### src/rtl/anti_theft_pkg.sv
// Shared types for the anti-theft controller: interval selection, time width, timer FSM states.
package anti_theft_pkg;

    localparam int TIME_W = 4;

    typedef enum logic [1:0] {
        SEL_ARM_DELAY,
        SEL_DRIVER_DELAY,
        SEL_PASSENGER_DELAY,
        SEL_ALARM_ON
    } interval_sel_t;

    typedef enum logic {
        IDLE,
        COUNT
    } timer_state_t;

endpackage

### src/rtl/tick_prescaler.sv
// One-second prescaler: counts clk cycles while run is high and pulses tick on each wrap.
module tick_prescaler #(
    parameter int TICK_DIV = 25_000_000,
    parameter int PRESC_W  = $clog2(TICK_DIV)
) (
    input  logic clk,
    input  logic rst,
    input  logic clear,
    input  logic run,
    output logic tick
);

    localparam logic [PRESC_W-1:0] LAST = PRESC_W'(TICK_DIV - 1);

    logic [PRESC_W-1:0] cnt;

    // A clear on the same edge as a wrap suppresses the tick, so a restart never sees a stale second.
    assign tick = run && !clear && (cnt == LAST);

    always_ff @(posedge clk or posedge rst) begin
        if (rst) begin
            cnt <= '0;
        end else if (clear || !run) begin
            cnt <= '0;
        end else if (cnt == LAST) begin
            cnt <= '0;
        end else begin
            cnt <= cnt + PRESC_W'(1);
        end
    end

endmodule

### src/rtl/alarm_interval_timer.sv
// Countdown timer for the anti-theft FSM: latches one of four 4-bit delays and pulses expired at zero.
// Optional TIMER_DEBUG_EN adds remaining_out and tick_out observation ports.
module alarm_interval_timer
    import anti_theft_pkg::*;
#(
    parameter int TICK_DIV = 25_000_000,
    parameter int PRESC_W  = $clog2(TICK_DIV)
) (
    input  logic              clk,
    input  logic              rst,
    input  logic              start_timer,
    input  logic [1:0]        interval_sel,
    input  logic [TIME_W-1:0] t_arm_delay,
    input  logic [TIME_W-1:0] t_driver_delay,
    input  logic [TIME_W-1:0] t_passenger_delay,
    input  logic [TIME_W-1:0] t_alarm_on,
    output logic              busy,
    output logic              expired
`ifdef TIMER_DEBUG_EN
    ,
    output logic [TIME_W-1:0] remaining_out,
    output logic              tick_out
`endif
);

    // start_timer is a single-cycle request with no ready: it is always accepted and
    // overrides any countdown in progress, including one that would expire on that edge.

    timer_state_t      state;
    logic [TIME_W-1:0] remaining;
    logic [TIME_W-1:0] sel_value;
    logic              tick;

    always_comb begin
        sel_value = t_arm_delay;
        case (interval_sel_t'(interval_sel))
            SEL_ARM_DELAY:       sel_value = t_arm_delay;
            SEL_DRIVER_DELAY:    sel_value = t_driver_delay;
            SEL_PASSENGER_DELAY: sel_value = t_passenger_delay;
            SEL_ALARM_ON:        sel_value = t_alarm_on;
            default:             sel_value = t_arm_delay;
        endcase
    end

    tick_prescaler #(
        .TICK_DIV(TICK_DIV),
        .PRESC_W (PRESC_W)
    ) u_prescaler (
        .clk  (clk),
        .rst  (rst),
        .clear(start_timer),
        .run  (state == COUNT),
        .tick (tick)
    );

    always_ff @(posedge clk or posedge rst) begin
        if (rst) begin
            state     <= IDLE;
            remaining <= '0;
            busy      <= 1'b0;
            expired   <= 1'b0;
        end else if (start_timer) begin
            state     <= COUNT;
            remaining <= sel_value;
            busy      <= 1'b1;
            expired   <= 1'b0;
        end else begin
            case (state)
                IDLE: begin
                    busy    <= 1'b0;
                    expired <= 1'b0;
                end
                COUNT: begin
                    expired <= 1'b0;
                    // A zero interval completes on the first edge instead of wrapping to 15.
                    if (remaining == '0) begin
                        state   <= IDLE;
                        busy    <= 1'b0;
                        expired <= 1'b1;
                    end else if (tick) begin
                        remaining <= remaining - TIME_W'(1);
                        if (remaining == TIME_W'(1)) begin
                            state   <= IDLE;
                            busy    <= 1'b0;
                            expired <= 1'b1;
                        end
                    end
                end
                default: begin
                    state   <= IDLE;
                    busy    <= 1'b0;
                    expired <= 1'b0;
                end
            endcase
        end
    end

`ifdef TIMER_DEBUG_EN
    assign remaining_out = remaining;

    always_ff @(posedge clk or posedge rst) begin
        if (rst) begin
            tick_out <= 1'b0;
        end else begin
            tick_out <= tick;
        end
    end
`endif

endmodule

### config.mk
export PLATFORM = ihp-sg13g2
export DESIGN_NAME = alarm_interval_timer
export DESIGN_NICKNAME = d
export VERILOG_FILES = /design/src/rtl/anti_theft_pkg.sv /design/src/rtl/tick_prescaler.sv /design/src/rtl/alarm_interval_timer.sv
export SDC_FILE = /design/constraint.sdc
export NUM_CORES = 1
export LEC_CHECK = 0
export CORE_MARGIN = 17
export CORE_UTILIZATION = 55
export CTS_CLUSTER_SIZE = 5
export DETAILED_ROUTE_END_ITERATION = 8
export DONT_BUFFER_PORTS = 1
export PLACE_DENSITY = 0.73
export SETUP_SLACK_MARGIN = 0.05
export SLEW_MARGIN = 5
export SYNTH_ARGS = -nofsm -noshare
export SYNTH_HDL_FRONTEND = slang
export SYNTH_SLANG_ARGS = --single-unit
### constraint.sdc
create_clock -name clk -period 1.3 [get_ports clk]
set_clock_uncertainty 0.1 [all_clocks]
set_input_delay 0.065 -clock clk [delete_from_list [all_inputs] [get_ports clk]]
set_output_delay 0.065 -clock clk [all_outputs]
set_load 0.05 [all_outputs]
; ---- Word-level counts from Yosys, hierarchy flattened
; Cells that the tools add are included.
[op_classes]
add_sub_neg = 2
eq_ne = 8
muxes = 22
n_bitwise = 1
n_reduce_logical = 11
[op_table]
columns = operator, count
row1 = two-way mux 25 bit, 2
row2 = adder 25 x 1 -> 25 bit (second input constant), 1
row3 = equality test 25 bit (second input constant), 1
row4 = two-way mux 4 bit, 4
row5 = case mux 4 bit (4 select lines), 1
row6 = two-way mux 1 bit, 13
row7 = != test 4 x 2 -> 1 bit (second input constant), 2
row8 = equality test 2 bit (second input constant), 2
row9 = equality test 4 x 1 -> 1 bit (second input constant), 1
row10 = zero test 4 bit, 1
row11 = case mux 1 bit (2 select lines), 2
row12 = nonzero test 2 bit, 2
row13 = subtractor 4 x 1 -> 4 bit (second input constant), 1
row14 = AND reduction 3 bit, 1
row15 = equality test 2 x 1 -> 1 bit (second input constant), 1
row16 = logical AND 1 bit, 2
row17 = zero test 1 bit, 2
row18 = zero test 2 bit, 1
row19 = != test 2 bit (second input constant), 1
row20 = AND reduction 2 bit, 1
row21 = logical OR 1 bit, 1
row22 = inverter 1 bit, 1
[word_totals]
regBits = 32
out_inout_bits = 2

; ---- Depth between registers and ports, before layout
; Gate-level depths: netlist (run 1).
[logic_depth]
ltp_word = 7
depth_mapped = 6

; ---- By module
; Synthesis (run 1) repeated with hierarchy kept, for this count alone.
[unflattened]
hier_cells = 199
hier_area_um2 = 3343.9
[modules_own_cells]
columns = mod, instances, cells_each, area_per_inst_um2, seq_area_each_um2
row1 = tick_prescaler, 1, 147, 2527.5, 1224.7
row2 = alarm_interval_timer, 1, 52, 816.5, 342.9

; ---- Least setup slack after synthesis (run 1)
; OpenSTA, ideal clock, no wires.
[synth_path]
kind = flip-flop to flip-flop
start = register u_prescaler.cnt[1]
end = register u_prescaler.cnt[17]
setup_ns = 0.122
arrival_ns = 1.169
t_required_ns = 1.078
setup_slack_ns = -0.091
path_stages_with_launch = 6
n_path_buf = 0
path_cell_list = dfrbpq_1 nand4_1 nor4_1 nand4_1 xor2_1 nor2_1
[synth_between]
elab_chain_cells = 3
word_cells_on_any_way = 4
classes_between = add/sub: 1 / eq/ne: 1 / mux: 2
[synth_rtl]
columns = element, line
row1 = "start, declared", tick_prescaler.sv:15  ; logic [PRESC_W-1:0] cnt;
row2 = "start signal, assigned", tick_prescaler.sv:28  ; cnt <= cnt + PRESC_W'(1);
row3 = adder 25 x 1 -> 25 bit / equality test 25 bit (equally long branches), "tick_prescaler.sv:28, tick_prescaler.sv:25"
row4 = two-way mux 25 bit *, tick_prescaler.sv:25  ; end else if (cnt == LAST) begin
row5 = two-way mux 25 bit *, tick_prescaler.sv:23  ; end else if (clear || !run) begin
; Mark *: on every way between the ends. The rest lies on a longest branch, timed or not.
; A chain may end at the register's enable or synchronous reset.

; ---- Worst setup path after layout (run 1)
[layout_path]
start = register u_prescaler.cnt[3]
end = register u_prescaler.cnt[16]
; The elaborated chain is that of the path after synthesis.

==> results.md, run 1 <==
- Number of fill cells: 233
- Buffers plus inverters on the worst setup path: 2
- Maximum vdd ir drop: 3900 µV
- Arrival time worst endpoint: 1280 ps
- Peak fanout along the critical path: 4
- Routed wire per std cell: 25.8 µm
- First-pass iteration count of the detailed router: 4
- Final number of setup-violating endpoints: 0
- DR WL Metal3: 2510 µm
- Floorplan die area: 11900 µm²
- Last weighted congestion value of the routability-driven placer: 0.700
- Main synth FF type: sg13g2_dfrbpq_1
- Cell breakdown of the critical path: nand4_1 > buf_2 > nor4_2 > buf_2 > nand3_1 > xnor2_1 > nor2_1
- Clk Tree Root Cell: sg13g2_buf_4
- Area Overhead vs Synth: 23.4%
- Startpoint of the worst-slack reg-to-reg timing path: u_prescaler.cnt[3]
- Die boundary width: 109 µm
- Overall Power: 0.00212 W
- Highest metal used: Metal4
- Min-delay worst type: input port to register
- Worst reg2reg path depth: 7
- GRT overflow: 0
- Status: finished clean
- Insertion delay of the later-clocked pin in the worst-skew pair: 220 ps
- Source of the worst hold timing path: t_arm_delay[1]
- Total Wirelength: 6060 µm
- Post-synth net total: 196
- Post-placement cell area: 3300 µm²
- I/O pins: 23
- Unrepaired setup endpoints after global routing: yes
- FF-to-FF End: u_prescaler.cnt[16]
- Post-synthesis area per instance: 17.8 µm²
- Pin count of the biggest net entering global routing: 9
- Syn Inst Count: 175
- Crit. End Element: register
- Type of the worst setup path: register to register
- Most area-hungry cell type in the Yosys netlist: sg13g2_dfrbpq_1
- TritonCTS clock tree: built
- Final slew viol count: 0
- Fraction of post-synthesis cell area in the top cell type by area: 0.503
- Area of the multi-input gates: 1570 µm²
- Number of nets with antenna violations after routing: 0
- # rows: 19
- Metal4 layer wire length in the routed design: 260 µm
- Startpoint type of the worst setup path: register
- Register clock-pin slew on the reported worst setup and hold paths: 40 ps
- Least setup slack across all paths after layout: 23.5 ps
- Fin crit period: 1280 ps
- Via count: 1469
- Leakage: 121 nW
- Main area contributors after synthesis: sg13g2_dfrbpq_1 (50%), sg13g2_xor2_1 (7.9%), sg13g2_nor2_1 (6.8%)
- Quantity of I/O buffers inserted on ports: 0
- Final #Nets: 251
- Floorplan core area: 5380 µm²
- Count of H-tree levels built during CTS: 3
- Overall global routing resource usage: 0.0718
- Number of buffers on the longest clock path: 2
- End point of the worst hold path: remaining[1]
- Worst EP required: 1310 ps
- Top cells by count, synth: sg13g2_dfrbpq_1 (32), sg13g2_nor2_1 (29), sg13g2_xor2_1 (17)
- Flop-to-flop setup slack: 20 ps
- Initial Utilization: 0.579
- Most repeated library cell on the critical path: sg13g2_buf_2
- Number of distinct library cells after synthesis: 25
- Die span in y: 109 µm
- Vias in the first global route: 1447
- Leading cell type by number of instances after synthesis: sg13g2_dfrbpq_1
- Clock buffer count from CTS: 9
- Fraction of layout cells with a size suffix above 1: 0.213
- Setup Total Neg Slack: 0 ps
- Power Density: 551 nW/µm²
- Sum of routed wire segments on Metal2: 3280 µm
- Largest incremental delay on the critical path: 210 ps
- Global-route wire length before repair: 9370 µm
- Tap cell count: 0
- Starting DRT DRC Count: 103
- Highest achievable clock rate: 783 MHz
- Slew @ Worst Pin: 258 ps
- Max-Slew Margin vs Limit: 0.897
- Worst Setup Slack post-DPL: -41.9 ps
- Clock sink count: 32
- Remaining routing DRC violations: 0
- Detailed-route vias per instance: 6.25
- Cell with the largest stage delay on the worst path: sg13g2_nor4_2
- Sequential cell area: 1580 µm²
- Cell count after placement: 197
- Warnings from Yosys: 1
- Ratio of final minimum period to clock period: 0.982
- Min-Delay Path Depth: 3
- Antenna fix cells: 0
- Max-cap violations: 0
- Layout Cell Area excl Fill: 3840 µm²
- Post-route insts no fill: 235
- Number of storage elements in the synthesis netlist: 32
- Sequential element share of the synthesized area: 0.503
- Dominant delay contributor by cell family on the critical path: simple AND/OR/NAND/NOR gates
- Cell area after synthesis: 3120 µm²
- Detailed placer's ending HPWL: 4110 µm
- Antenna violations before repair: 0
- Pins over their fanout limit: 0
- Hold violation total from the final report: 0
==> metal layers <==
layer,track usage,vias up
Metal1,-,752
Metal2,0.188,663
Metal3,0.106,54
Metal4,0.00442,0
Metal5,0,-
==> area by class of cell <==
class                           count  area share
Clock buffer                       16      0.0472
Timing Repair Buffer               48       0.121
Inverter                            8      0.0113
Sequential cell                    32       0.412
Multi-Input combinational cell    131       0.408
==> sequential cells by signal, summed over array words and instances, names as in the netlist <==
signal / flops
busy: 1
remaining: 4
u_prescaler.cnt: 25
expired: 1
state: 1
==> cells by family after synthesis <==
kind of cell,synth area share
AOI/OAI and AO/OA,0.0204
xor gates and xnor gates,0.121
buffers and inverters,0.0285
DFF,0.503
muxes,0.0547
and+or+nand+nor,0.272
==> placed cells by master, fill, tap and decap left out <==
master / n
sg13g2_buf_1: 34
sg13g2_nor2_1: 23
sg13g2_dfrbpq_1: 23
sg13g2_xor2_1: 17
sg13g2_nand2_1: 12
sg13g2_buf_2: 12
sg13g2_nand4_1: 11
sg13g2_xnor2_1: 9
sg13g2_buf_4: 9
sg13g2_dfrbpq_2: 9
sg13g2_nand3_1: 8
sg13g2_inv_1: 8
sg13g2_nor4_2: 7
sg13g2_dlygate4sd3_1: 7
sg13g2_o21ai_1: 6
sg13g2_nor2_2: 6
sg13g2_nor4_1: 4
sg13g2_mux4_1: 4
sg13g2_and4_1: 4
sg13g2_or2_1: 3
sg13g2_nand2b_1: 3
sg13g2_nand2_2: 3
sg13g2_nor2b_1: 2
sg13g2_and2_1: 2
sg13g2_buf_8: 2
sg13g2_mux2_1: 1
sg13g2_nand3b_1: 1
sg13g2_nand2b_2: 1
sg13g2_and3_1: 1
sg13g2_or3_1: 1
sg13g2_a21oi_2: 1
sg13g2_nor3_1: 1
==> tightest hold or removal path, delay by kind of cell <==
family / cells / cell delay (ps)
simple gates: 1 / 40
compound gates: 1 / 40
mux: 1 / 160
==> repair_timing <==
item	in CTS	in global routing
setup buffers	6	9
endpoints found under the setup margin	21	23
hold buffers	5	2
resized for setup	9	23
endpoints found under the hold margin	13	2
pin swaps	7	12
==> through the flow <==
| stage | hold slack, ps | utilization |
|---|---|---|
| final | 23.5 | 0.715 |
| after global routing | 13.7 | 0.715 |
| after CTS | 0.400 | 0.679 |
| after detailed placement | 54.5 | 0.613 |
| after global placement | 51.1 | 0.613 |
| after floorplan | 165 | - |
==> report_power, final <==
| group | total (W) | switching (W) | internal [W] |
|---|---|---|---|
| Sequential | 0.00140 | 0.0000322 | 0.00137 |
| Combinational | 0.000154 | 0.0000803 | 0.0000738 |
| Clock | 0.000561 | 0.000248 | 0.000313 |
| Total | 0.00212 | 0.000360 | 0.00176 |
==> how the worst max path moves through the flow <==
stage                   startpoint                   to  cells past startpoint
4_1_cts        u_prescaler.cnt[13]  u_prescaler.cnt[19]                      7
3_5_place_dp    u_prescaler.cnt[3]         remaining[3]                      7
6_report        u_prescaler.cnt[3]  u_prescaler.cnt[16]                      7
3_3_place_gp    u_prescaler.cnt[2]  u_prescaler.cnt[11]                      8
2_1_floorplan   u_prescaler.cnt[0]  u_prescaler.cnt[11]                      6
5_1_grt        u_prescaler.cnt[16]         remaining[3]                      6
No activity file was read; power rests on OpenSTA's default activity.
==> run 2, diff against run 1 <==
- CORE_UTILIZATION: 55 -> 56
- CTS_CLUSTER_DIAMETER: default -> 60
- CTS_CLUSTER_SIZE: 5 -> 7
- PLACE_DENSITY: 0.73 -> 0.74
- SYNTH_HIERARCHICAL: default -> 1
==> run 2 against run 1 <==
Against the previous run:
- the run now ends with negative setup slack unresolved
- combinational power is 10% lower
- final area grew 16%
- critical path depth is 1 higher
- routed wire length rose by 30%
- register-to-register slack worse by 300 ps
- critical endpoint is now remaining[0]
- largest power group unchanged
==> results.md, run 2 <==
- GRT overflow: 0 (unchanged)
- Last weighted congestion value of the routability-driven placer: 0.626 (was 0.700)
- Termination of the worst setup path: remaining[0] (was u_prescaler.cnt[16])
- Vias in the first global route: 1874 (was 1447)
- Total internal power: 0.00174 W (was 0.00176 W)
- Startpoint type of the worst setup path: register (unchanged)
- Status: complete, but fails checks (was finished clean)
- Cell with the largest stage delay on the worst path: sg13g2_or4_1 (was sg13g2_nor4_2)
- Fraction of layout cells with a size suffix above 1: 0.170 (was 0.213)
- Least setup slack across all paths after layout: -278 ps (was 23.5 ps)
- Register share of total power: 0.661 (was 0.662)
- Remaining routing DRC violations: 0 (unchanged)
- Min-delay worst type: input port to register (unchanged)
- Largest incremental delay on the critical path: 210 ps (about the same)
- Worst reg2reg path depth: 8 (was 7)
- # rows: 19 (unchanged)
- Post-synth net total: 220 (was 196)
- Total Wirelength: 7880 µm (was 6060 µm)
- Hold violation total from the final report: 0 (unchanged)
- Number of nets with antenna violations after routing: 0 (unchanged)
- Layout Cell Area excl Fill: 4450 µm² (was 3840 µm²)
- Quantity of I/O buffers inserted on ports: 0 (unchanged)
- Worst Setup Slack post-DPL: -252 ps (was -41.9 ps)
- Most frequent cells in the layout: sg13g2_buf_1 (62), sg13g2_dfrbpq_1 (29), sg13g2_nor2_1 (21), sg13g2_buf_2 (20), sg13g2_dlygate4sd3_1 (18) (was sg13g2_buf_1 (34), sg13g2_nor2_1 (23), sg13g2_dfrbpq_1 (23), sg13g2_xor2_1 (17))
- First-pass iteration count of the detailed router: 4 (unchanged)
- Detailed-route vias per instance: 6.92 (was 6.25)
- Final #Nets: 316 (was 251)
- Insertion delay of the later-clocked pin in the worst-skew pair: 220 ps (about the same)
- Die span in y: 111 µm (was 109 µm)
- Syn Inst Count: 199 (was 175)
- Post-placement cell area: 3660 µm² (was 3300 µm²)
- Antenna fix cells: 0 (unchanged)
- Fraction of post-synthesis cell area in the top cell type by area: 0.469 (was 0.503)
- Pin count of the biggest net entering global routing: 9 (unchanged)
- Max FFs per register: 25 (unchanged)
- Clock sink count: 32 (unchanged)
- Leakage: 100 nW (was 121 nW)
- Initial Utilization: 0.606 (was 0.579)
- Dominant delay contributor by cell family on the critical path: simple AND/OR/NAND/NOR gates (unchanged)
- Xor/xnor cell area share of the yosys netlist: 0.0608 (was 0.121)
- Clock buffer count from CTS: 9 (unchanged)
- FF-to-FF End: remaining[0] (was u_prescaler.cnt[16])
- Pins over their fanout limit: 0 (unchanged)
- Post-synthesis area per instance: 16.8 µm² (was 17.8 µm²)
- Global-route wire length before repair: 12200 µm (was 9370 µm)
- Crit. Startpoint: u_prescaler/cnt[7] (was u_prescaler.cnt[3])
- Most area-hungry cell type in the Yosys netlist: sg13g2_dfrbpq_1 (unchanged)
- TritonCTS clock tree: built (unchanged)
- Count of H-tree levels built during CTS: 3 (unchanged)
- Highest achievable clock rate: 634 MHz (was 783 MHz)
- NetSw: 0.000337 W (was 0.000360 W)
- Fin crit period: 1580 ps (was 1280 ps)
- Dominant combinational cell family by area after synthesis: simple AND/OR/NAND/NOR gates (unchanged)
- Register clock-pin slew on the reported worst setup and hold paths: 40 ps (about the same)
- Main synth FF type: sg13g2_dfrbpq_1 (unchanged)
- Flop-to-flop setup slack: -280 ps (was 20 ps)
- Power Density: 467 nW/µm² (was 551 nW/µm²)
- Final slew viol count: 0 (unchanged)
- Cell area after synthesis: 3340 µm² (was 3120 µm²)
- Via count: 2077 (was 1469)
- Overall Power: 0.00208 W (was 0.00212 W)
- Sequential element share of the synthesized area: 0.469 (was 0.503)
- Floorplan core area: 5520 µm² (was 5380 µm²)
- Starting DRT DRC Count: 173 (was 103)
- Number of buffers on the longest clock path: 2 (unchanged)
- Detailed placer's ending HPWL: 4900 µm (was 4110 µm)
- Slew @ Worst Pin: 243 ps (was 258 ps)
- Number of storage elements in the synthesis netlist: 32 (unchanged)
- Warnings from Yosys: 4 (was 1)
- Register ranked first by flip-flop count: u_prescaler/cnt (was u_prescaler.cnt)
- Proportion of power drawn by the clock network: 0.272 (was 0.265)
- Die boundary width: 111 µm (was 109 µm)
- Arrival time worst endpoint: 1550 ps (was 1280 ps)
- Fraction of power consumed by combinational cells: 0.067 (was 0.073)
- Maximum vdd ir drop: 3620 µV (was 3900 µV)
- Overall global routing resource usage: 0.0898 (was 0.0718)
- Ratio of final minimum period to clock period: 1.21 (was 0.982)
- Buffers plus inverters on the worst setup path: 1 (was 2)
- Switching portion of total power: 0.162 (was 0.170)
- Setup Total Neg Slack: -1380 ps (was 0 ps)
- Unrepaired setup endpoints after global routing: yes (unchanged)
- Basic-gate share of the synthesized area counting and, or, nand and nor cells: 0.309 (was 0.272)
- Final number of setup-violating endpoints: 13 (was 0)
- Cell breakdown of the critical path: or4_1 > nor4_2 > and4_1 > nor2b_2 > nand3b_1 > buf_4 > nand2b_1 > a221oi_1 (was nand4_1 > buf_2 > nor4_2 > buf_2 > nand3_1 > xnor2_1 > nor2_1)
- Share of the synthesized area in compound gates (AO/OA/AOI/OAI): 0.0906 (was 0.0204)
- Crit. End Element: register (unchanged)
- Floorplan die area: 12400 µm² (was 11900 µm²)
- Clk Tree Root Cell: sg13g2_buf_4 (unchanged)
- Number of distinct library cells after synthesis: 29 (was 25)
- Area Overhead vs Synth: 33.2% (was 23.4%)
- Violated checks: negative setup slack
- Type of the worst setup path: register to register (unchanged)
- Main area contributors after synthesis: sg13g2_dfrbpq_1 (47%), sg13g2_nor2_1 (4.6%), sg13g2_a221oi_1 (3.9%) (was sg13g2_dfrbpq_1 (50%), sg13g2_xor2_1 (7.9%), sg13g2_nor2_1 (6.8%))
- Peak fanout along the critical path: 5 (was 4)
- Commonest non-fill, non-tap cell in the layout: sg13g2_buf_1 (unchanged)
- Largest registers in the final layout: u_prescaler/cnt: 25 flops, remaining: 4 flops (was u_prescaler.cnt: 25 flops, remaining: 4 flops)
- WP depth: 8 (was 7)
- Top cells by count, synth: sg13g2_dfrbpq_1 (32), sg13g2_nor2_1 (21), sg13g2_o21ai_1 (14) (was sg13g2_dfrbpq_1 (32), sg13g2_nor2_1 (29), sg13g2_xor2_1 (17))
- Startpoint of the worst-slack reg-to-reg timing path: u_prescaler/cnt[7] (was u_prescaler.cnt[3])
- Max-Slew Margin vs Limit: 0.903 (was 0.897)
- Leading cell type by number of instances after synthesis: sg13g2_dfrbpq_1 (unchanged)
- Fraction of synthesized area in multiplexers: 0.0331 (was 0.0547)
- Tap cell count: 0 (unchanged)
- Max-cap violations: 0 (unchanged)
- Antenna violations before repair: 0 (unchanged)
- Worst EP required: 1270 ps (was 1310 ps)
- Routed wire per std cell: 26.3 µm (was 25.8 µm)
- I/O pins: 23 (unchanged)
-- run 2: changes by cell type in the layout (fill, tap and decap cells not counted), sizes merged, moves of 6 or more --
cell / previous run / this run
buf: 57 / 94
dlygate4sd3: 7 / 18
xor2: 17 / 6
a221oi: 0 / 9
nor2: 29 / 21
o21ai: 6 / 14
or3: 1 / 9
nor3: 1 / 7
nor4: 11 / 5
-- run 2: final cells by class --
type,count,area (µm²)
Timing Repair Buffer,96,927
Clock buffer,16,181
Inverter,5,27.2
Sequential cell,32,1570
Multi-Input combinational cell,151,1750
Fill cell,206,1060
-- run 2: power by group through the flow --
stage	sequential, W	clock (W)	combinational [W]
finish	0.00138	0.000566	0.000138
global route	0.00138	0.000621	0.000150
CTS	0.00137	0.000573	0.000129
detailed placement	0.00139	0	0.0000884
global placement	0.00139	0	0.0000854
floorplan	0.00139	0	0.0000668
-- run 2: metal layers --
layer   vias to the layer above  wire (µm)  track usage  share of wire
Metal4                        4        845            0           0.11
Metal3                      162       3110        0.123           0.39
Metal1                      952          -            -              -
Metal2                      959       3920        0.253           0.50
Metal5                        -         10            0         0.0013
-- run 2: worst min path at each step --
stage                   end               from  slack, ps  cells past startpoint
6_report       remaining[2]    interval_sel[1]         30                      3
5_1_grt             expired                rst         30                      1
4_1_cts        remaining[2]    interval_sel[1]          6                      3
3_3_place_gp   remaining[3]        start_timer         60                      1
3_5_place_dp   remaining[3]        start_timer         50                      1
2_1_floorplan  remaining[0]  t_driver_delay[0]        130                      2
-- run 2: kinds of logic after synthesis --
logic type	count (synthesis)
buffers and inverters	16
multiplexers	5
AND/OR/NAND/NOR	104
XOR/XNOR	14
AO/OA/AOI/OAI	28
flip-flops	32
-- run 2: stage by stage --
step / util / hold slack (ps) / instances
2_1_floorplan: - / 129 / 199
3_3_place_gp: 0.664 / 57.9 / 242
3_5_place_dp: 0.664 / 54.3 / 242
4_1_cts: 0.777 / 6.36 / 289
5_1_grt: 0.808 / 27.8 / 300
6_report: 0.808 / 28.7 / 300
-- run 2: worst register-to-register path: cells and delay by family, from the launching register on --
| kind | cells | stage delay, ps |
|---|---|---|
| compound gates | 1 | 160 |
| flops | 1 | 180 |
| buf+inv | 1 | 100 |
| simple gates | 6 | 880 |
-- run 2: timing repair --
action	CTS	global route
endpoints found under the setup margin	17	27
pin swaps	13	23
gates resized for setup	15	19
hold buffers	17	1
setup buffers	15	13
endpoints found under the hold margin	8	1
==> run 3, diff against run 2 <==
- PLACE_DENSITY: 0.74 -> 0.85
==> run 3 against run 2 <==
Against the previous run:
- the flow still finishes with violations (negative setup slack)
- clock power fell by 2%
- final area fell by 0.24%
- global-route usage fell by 0.41 points
- first-iteration DRC count rose by 13%
- non-clock buffer count fell by 11
- via count fell by 3.9%
- maximum frequency fell by 1.5%
- die area did not move
- combinational power barely moved
- power fell by 0.23%
- critical path type unchanged
==> results.md, run 3 (synthesis results as in run 2) <==
- Slew @ Worst Pin: 237 ps (was 243 ps)
- Dominant delay contributor by cell family on the critical path: simple AND/OR/NAND/NOR gates (unchanged)
- Global-route wire length before repair: 11600 µm (was 12200 µm)
- Largest registers in the final layout: u_prescaler/cnt: 25 flops, remaining: 4 flops (unchanged)
- Die boundary width: 111 µm (unchanged)
- TritonCTS clock tree: built (unchanged)
- Floorplan die area: 12400 µm² (unchanged)
- Unrepaired setup endpoints after global routing: yes (unchanged)
- Register clock-pin slew on the reported worst setup and hold paths: 40 ps (about the same)
- Sequential cell area: 1580 µm² (was 1570 µm²)
- # rows: 19 (unchanged)
- Least setup slack across all paths after layout: -302 ps (was -278 ps)
- Peak fanout along the critical path: 5 (unchanged)
- Number of buffers on the longest clock path: 2 (unchanged)
- Layout Cell Area excl Fill: 4440 µm² (was 4450 µm²)
- Routed wire per std cell: 27.1 µm (was 26.3 µm)
- Hold violation total from the final report: 0 (unchanged)
- Count of H-tree levels built during CTS: 3 (unchanged)
- Fraction of power consumed by combinational cells: 0.067 (about the same)
- Violated checks: negative setup slack (unchanged)
- Proportion of power drawn by the clock network: 0.268 (was 0.272)
- Worst Setup Slack post-DPL: -288 ps (was -252 ps)
- Floorplan core area: 5520 µm² (unchanged)
- Ratio of final minimum period to clock period: 1.23 (was 1.21)
- Leakage: 108 nW (was 100 nW)
- Min-delay worst type: input port to register (unchanged)
- Vias in the first global route: 1822 (was 1874)
- Maximum vdd ir drop: 2980 µV (was 3620 µV)
- Switching portion of total power: 0.157 (was 0.162)
- Insertion delay of the later-clocked pin in the worst-skew pair: 230 ps (was 220 ps)
- Post-placement cell area: 3650 µm² (was 3660 µm²)
- Fraction of layout cells with a size suffix above 1: 0.176 (was 0.170)
- Type of the worst setup path: register to register (unchanged)
- Area of the multi-input gates: 1720 µm² (was 1750 µm²)
- Max-Slew Margin vs Limit: 0.906 (was 0.903)
- Clock sink count: 32 (unchanged)
- Max-cap violations: 0 (unchanged)
- Number of fill cells: 175 (was 206)
- Arrival time worst endpoint: 1580 ps (was 1550 ps)
- Total internal power: 0.00175 W (was 0.00174 W)
- Last weighted congestion value of the routability-driven placer: 0.617 (was 0.626)
- Detailed-route vias per instance: 6.91 (was 6.92)
- Quantity of I/O buffers inserted on ports: 0 (unchanged)
- Via count: 1997 (was 2077)
- GRT overflow: 0 (unchanged)
- Commonest non-fill, non-tap cell in the layout: sg13g2_buf_1 (unchanged)
- Worst EP required: 1280 ps (was 1270 ps)
- Pins over their fanout limit: 0 (unchanged)
- Register ranked first by flip-flop count: u_prescaler/cnt (unchanged)
- Detailed placer's ending HPWL: 4600 µm (was 4900 µm)
- Startpoint type of the worst setup path: register (unchanged)
- Buffers plus inverters on the worst setup path: 1 (unchanged)
- Sum of routed wire segments on Metal2: 3750 µm (was 3920 µm)
- Pin count of the biggest net entering global routing: 10 (was 9)
- Status: complete, but fails checks (unchanged)
- Fin crit period: 1600 ps (was 1580 ps)
- Cell breakdown of the critical path: or4_1 > nor4_2 > and4_1 > nor2b_2 > nand3b_1 > buf_4 > or3_1 > a221oi_1 (was or4_1 > nor4_2 > and4_1 > nor2b_2 > nand3b_1 > buf_4 > nand2b_1 > a221oi_1)
- Remaining routing DRC violations: 0 (unchanged)
- Antenna violations before repair: 0 (unchanged)
- Register share of total power: 0.665 (was 0.661)
- NetSw: 0.000326 W (was 0.000337 W)
- Clock buffer count from CTS: 9 (unchanged)
- Final number of setup-violating endpoints: 15 (was 13)
- Overall global routing resource usage: 0.0857 (was 0.0898)
- Area Overhead vs Synth: 32.9% (was 33.2%)
- Starting DRT DRC Count: 195 (was 173)
- Crit. End Element: register (unchanged)
- I/O pins: 23 (unchanged)
- Metal4 layer wire length in the routed design: 1150 µm (was 845 µm)
- Total Wirelength: 7840 µm (was 7880 µm)
- Final #Nets: 305 (was 316)
- Number of nets with antenna violations after routing: 0 (unchanged)
- Setup Total Neg Slack: -2090 ps (was -1380 ps)
- Cell with the largest stage delay on the worst path: sg13g2_or4_1 (unchanged)
- Power Density: 467 nW/µm² (about the same)
- Largest incremental delay on the critical path: 230 ps (was 210 ps)
- Antenna fix cells: 0 (unchanged)
- Highest achievable clock rate: 624 MHz (was 634 MHz)
- Clk Tree Root Cell: sg13g2_buf_4 (unchanged)
- Tap cell count: 0 (unchanged)
- Overall Power: 0.00208 W (about the same)
- Most frequent cells in the layout: sg13g2_buf_1 (53), sg13g2_dfrbpq_1 (27), sg13g2_nor2_1 (20), sg13g2_o21ai_1 (14), sg13g2_dlygate4sd3_1 (14) (was sg13g2_buf_1 (62), sg13g2_dfrbpq_1 (29), sg13g2_nor2_1 (21), sg13g2_buf_2 (20), sg13g2_dlygate4sd3_1 (18))
- First-pass iteration count of the detailed router: 4 (unchanged)
- Final slew viol count: 0 (unchanged)
- DR WL Metal3: 2940 µm (was 3110 µm)
- Die span in y: 111 µm (unchanged)
- Initial Utilization: 0.606 (unchanged)
- Max FFs per register: 25 (unchanged)
## run 3: final cells by class
class                   instances  share of cell area
clock buffers                  16              0.0408
inverters                       5             0.00612
multi-input cells             151               0.388
flip-flops and latches         32               0.355
repair buffers                 85               0.211
## run 3: power groups by stage
stage                     Combinational (W)  Sequential [W]  Clock (W)
after detailed placement          0.0000867         0.00139          0
after global placement            0.0000816         0.00139          0
after global routing               0.000151         0.00138   0.000615
after CTS                          0.000121         0.00138   0.000566
final                              0.000140         0.00138   0.000556
after floorplan                   0.0000668         0.00139          0
## run 3: final timing paths
path / start / to / slack, ps / cells past startpoint
max reg2reg: u_prescaler/cnt[7] / remaining[1] / -300 / 8
max in group asynchronous: rst / u_prescaler/cnt[19] / 770 / 2
min reg2reg: u_prescaler/cnt[0] / u_prescaler/cnt[0] / 240 / 2
min in group asynchronous: rst / remaining[2] / 20 / 1
max: u_prescaler/cnt[7] / remaining[1] / -300 / 8
min: start_timer / remaining[2] / 10 / 2
## run 3: metal layers
metal	GRT usage	share of wire	up-vias
Metal1	-	-	928
Metal2	0.245	0.48	887
Metal3	0.113	0.37	180
Metal4	0.00116	0.15	2
Metal5	0	0.00089	-
## run 3: repair_timing
item	in CTS	in global routing
gates resized for setup	11	28
setup endpoints to repair	17	26
hold endpoints to repair	7	0
setup buffers	13	11
pin swaps	8	18
hold buffers	14	0
## run 3: stage by stage
stage	util	hold slack, ps	std cells
finish	0.806	14.8	289
global route	0.806	12.1	289
CTS	0.767	0.0747	284
detailed placement	0.662	57.6	241
global placement	0.662	52.9	241
floorplan	-	129	199
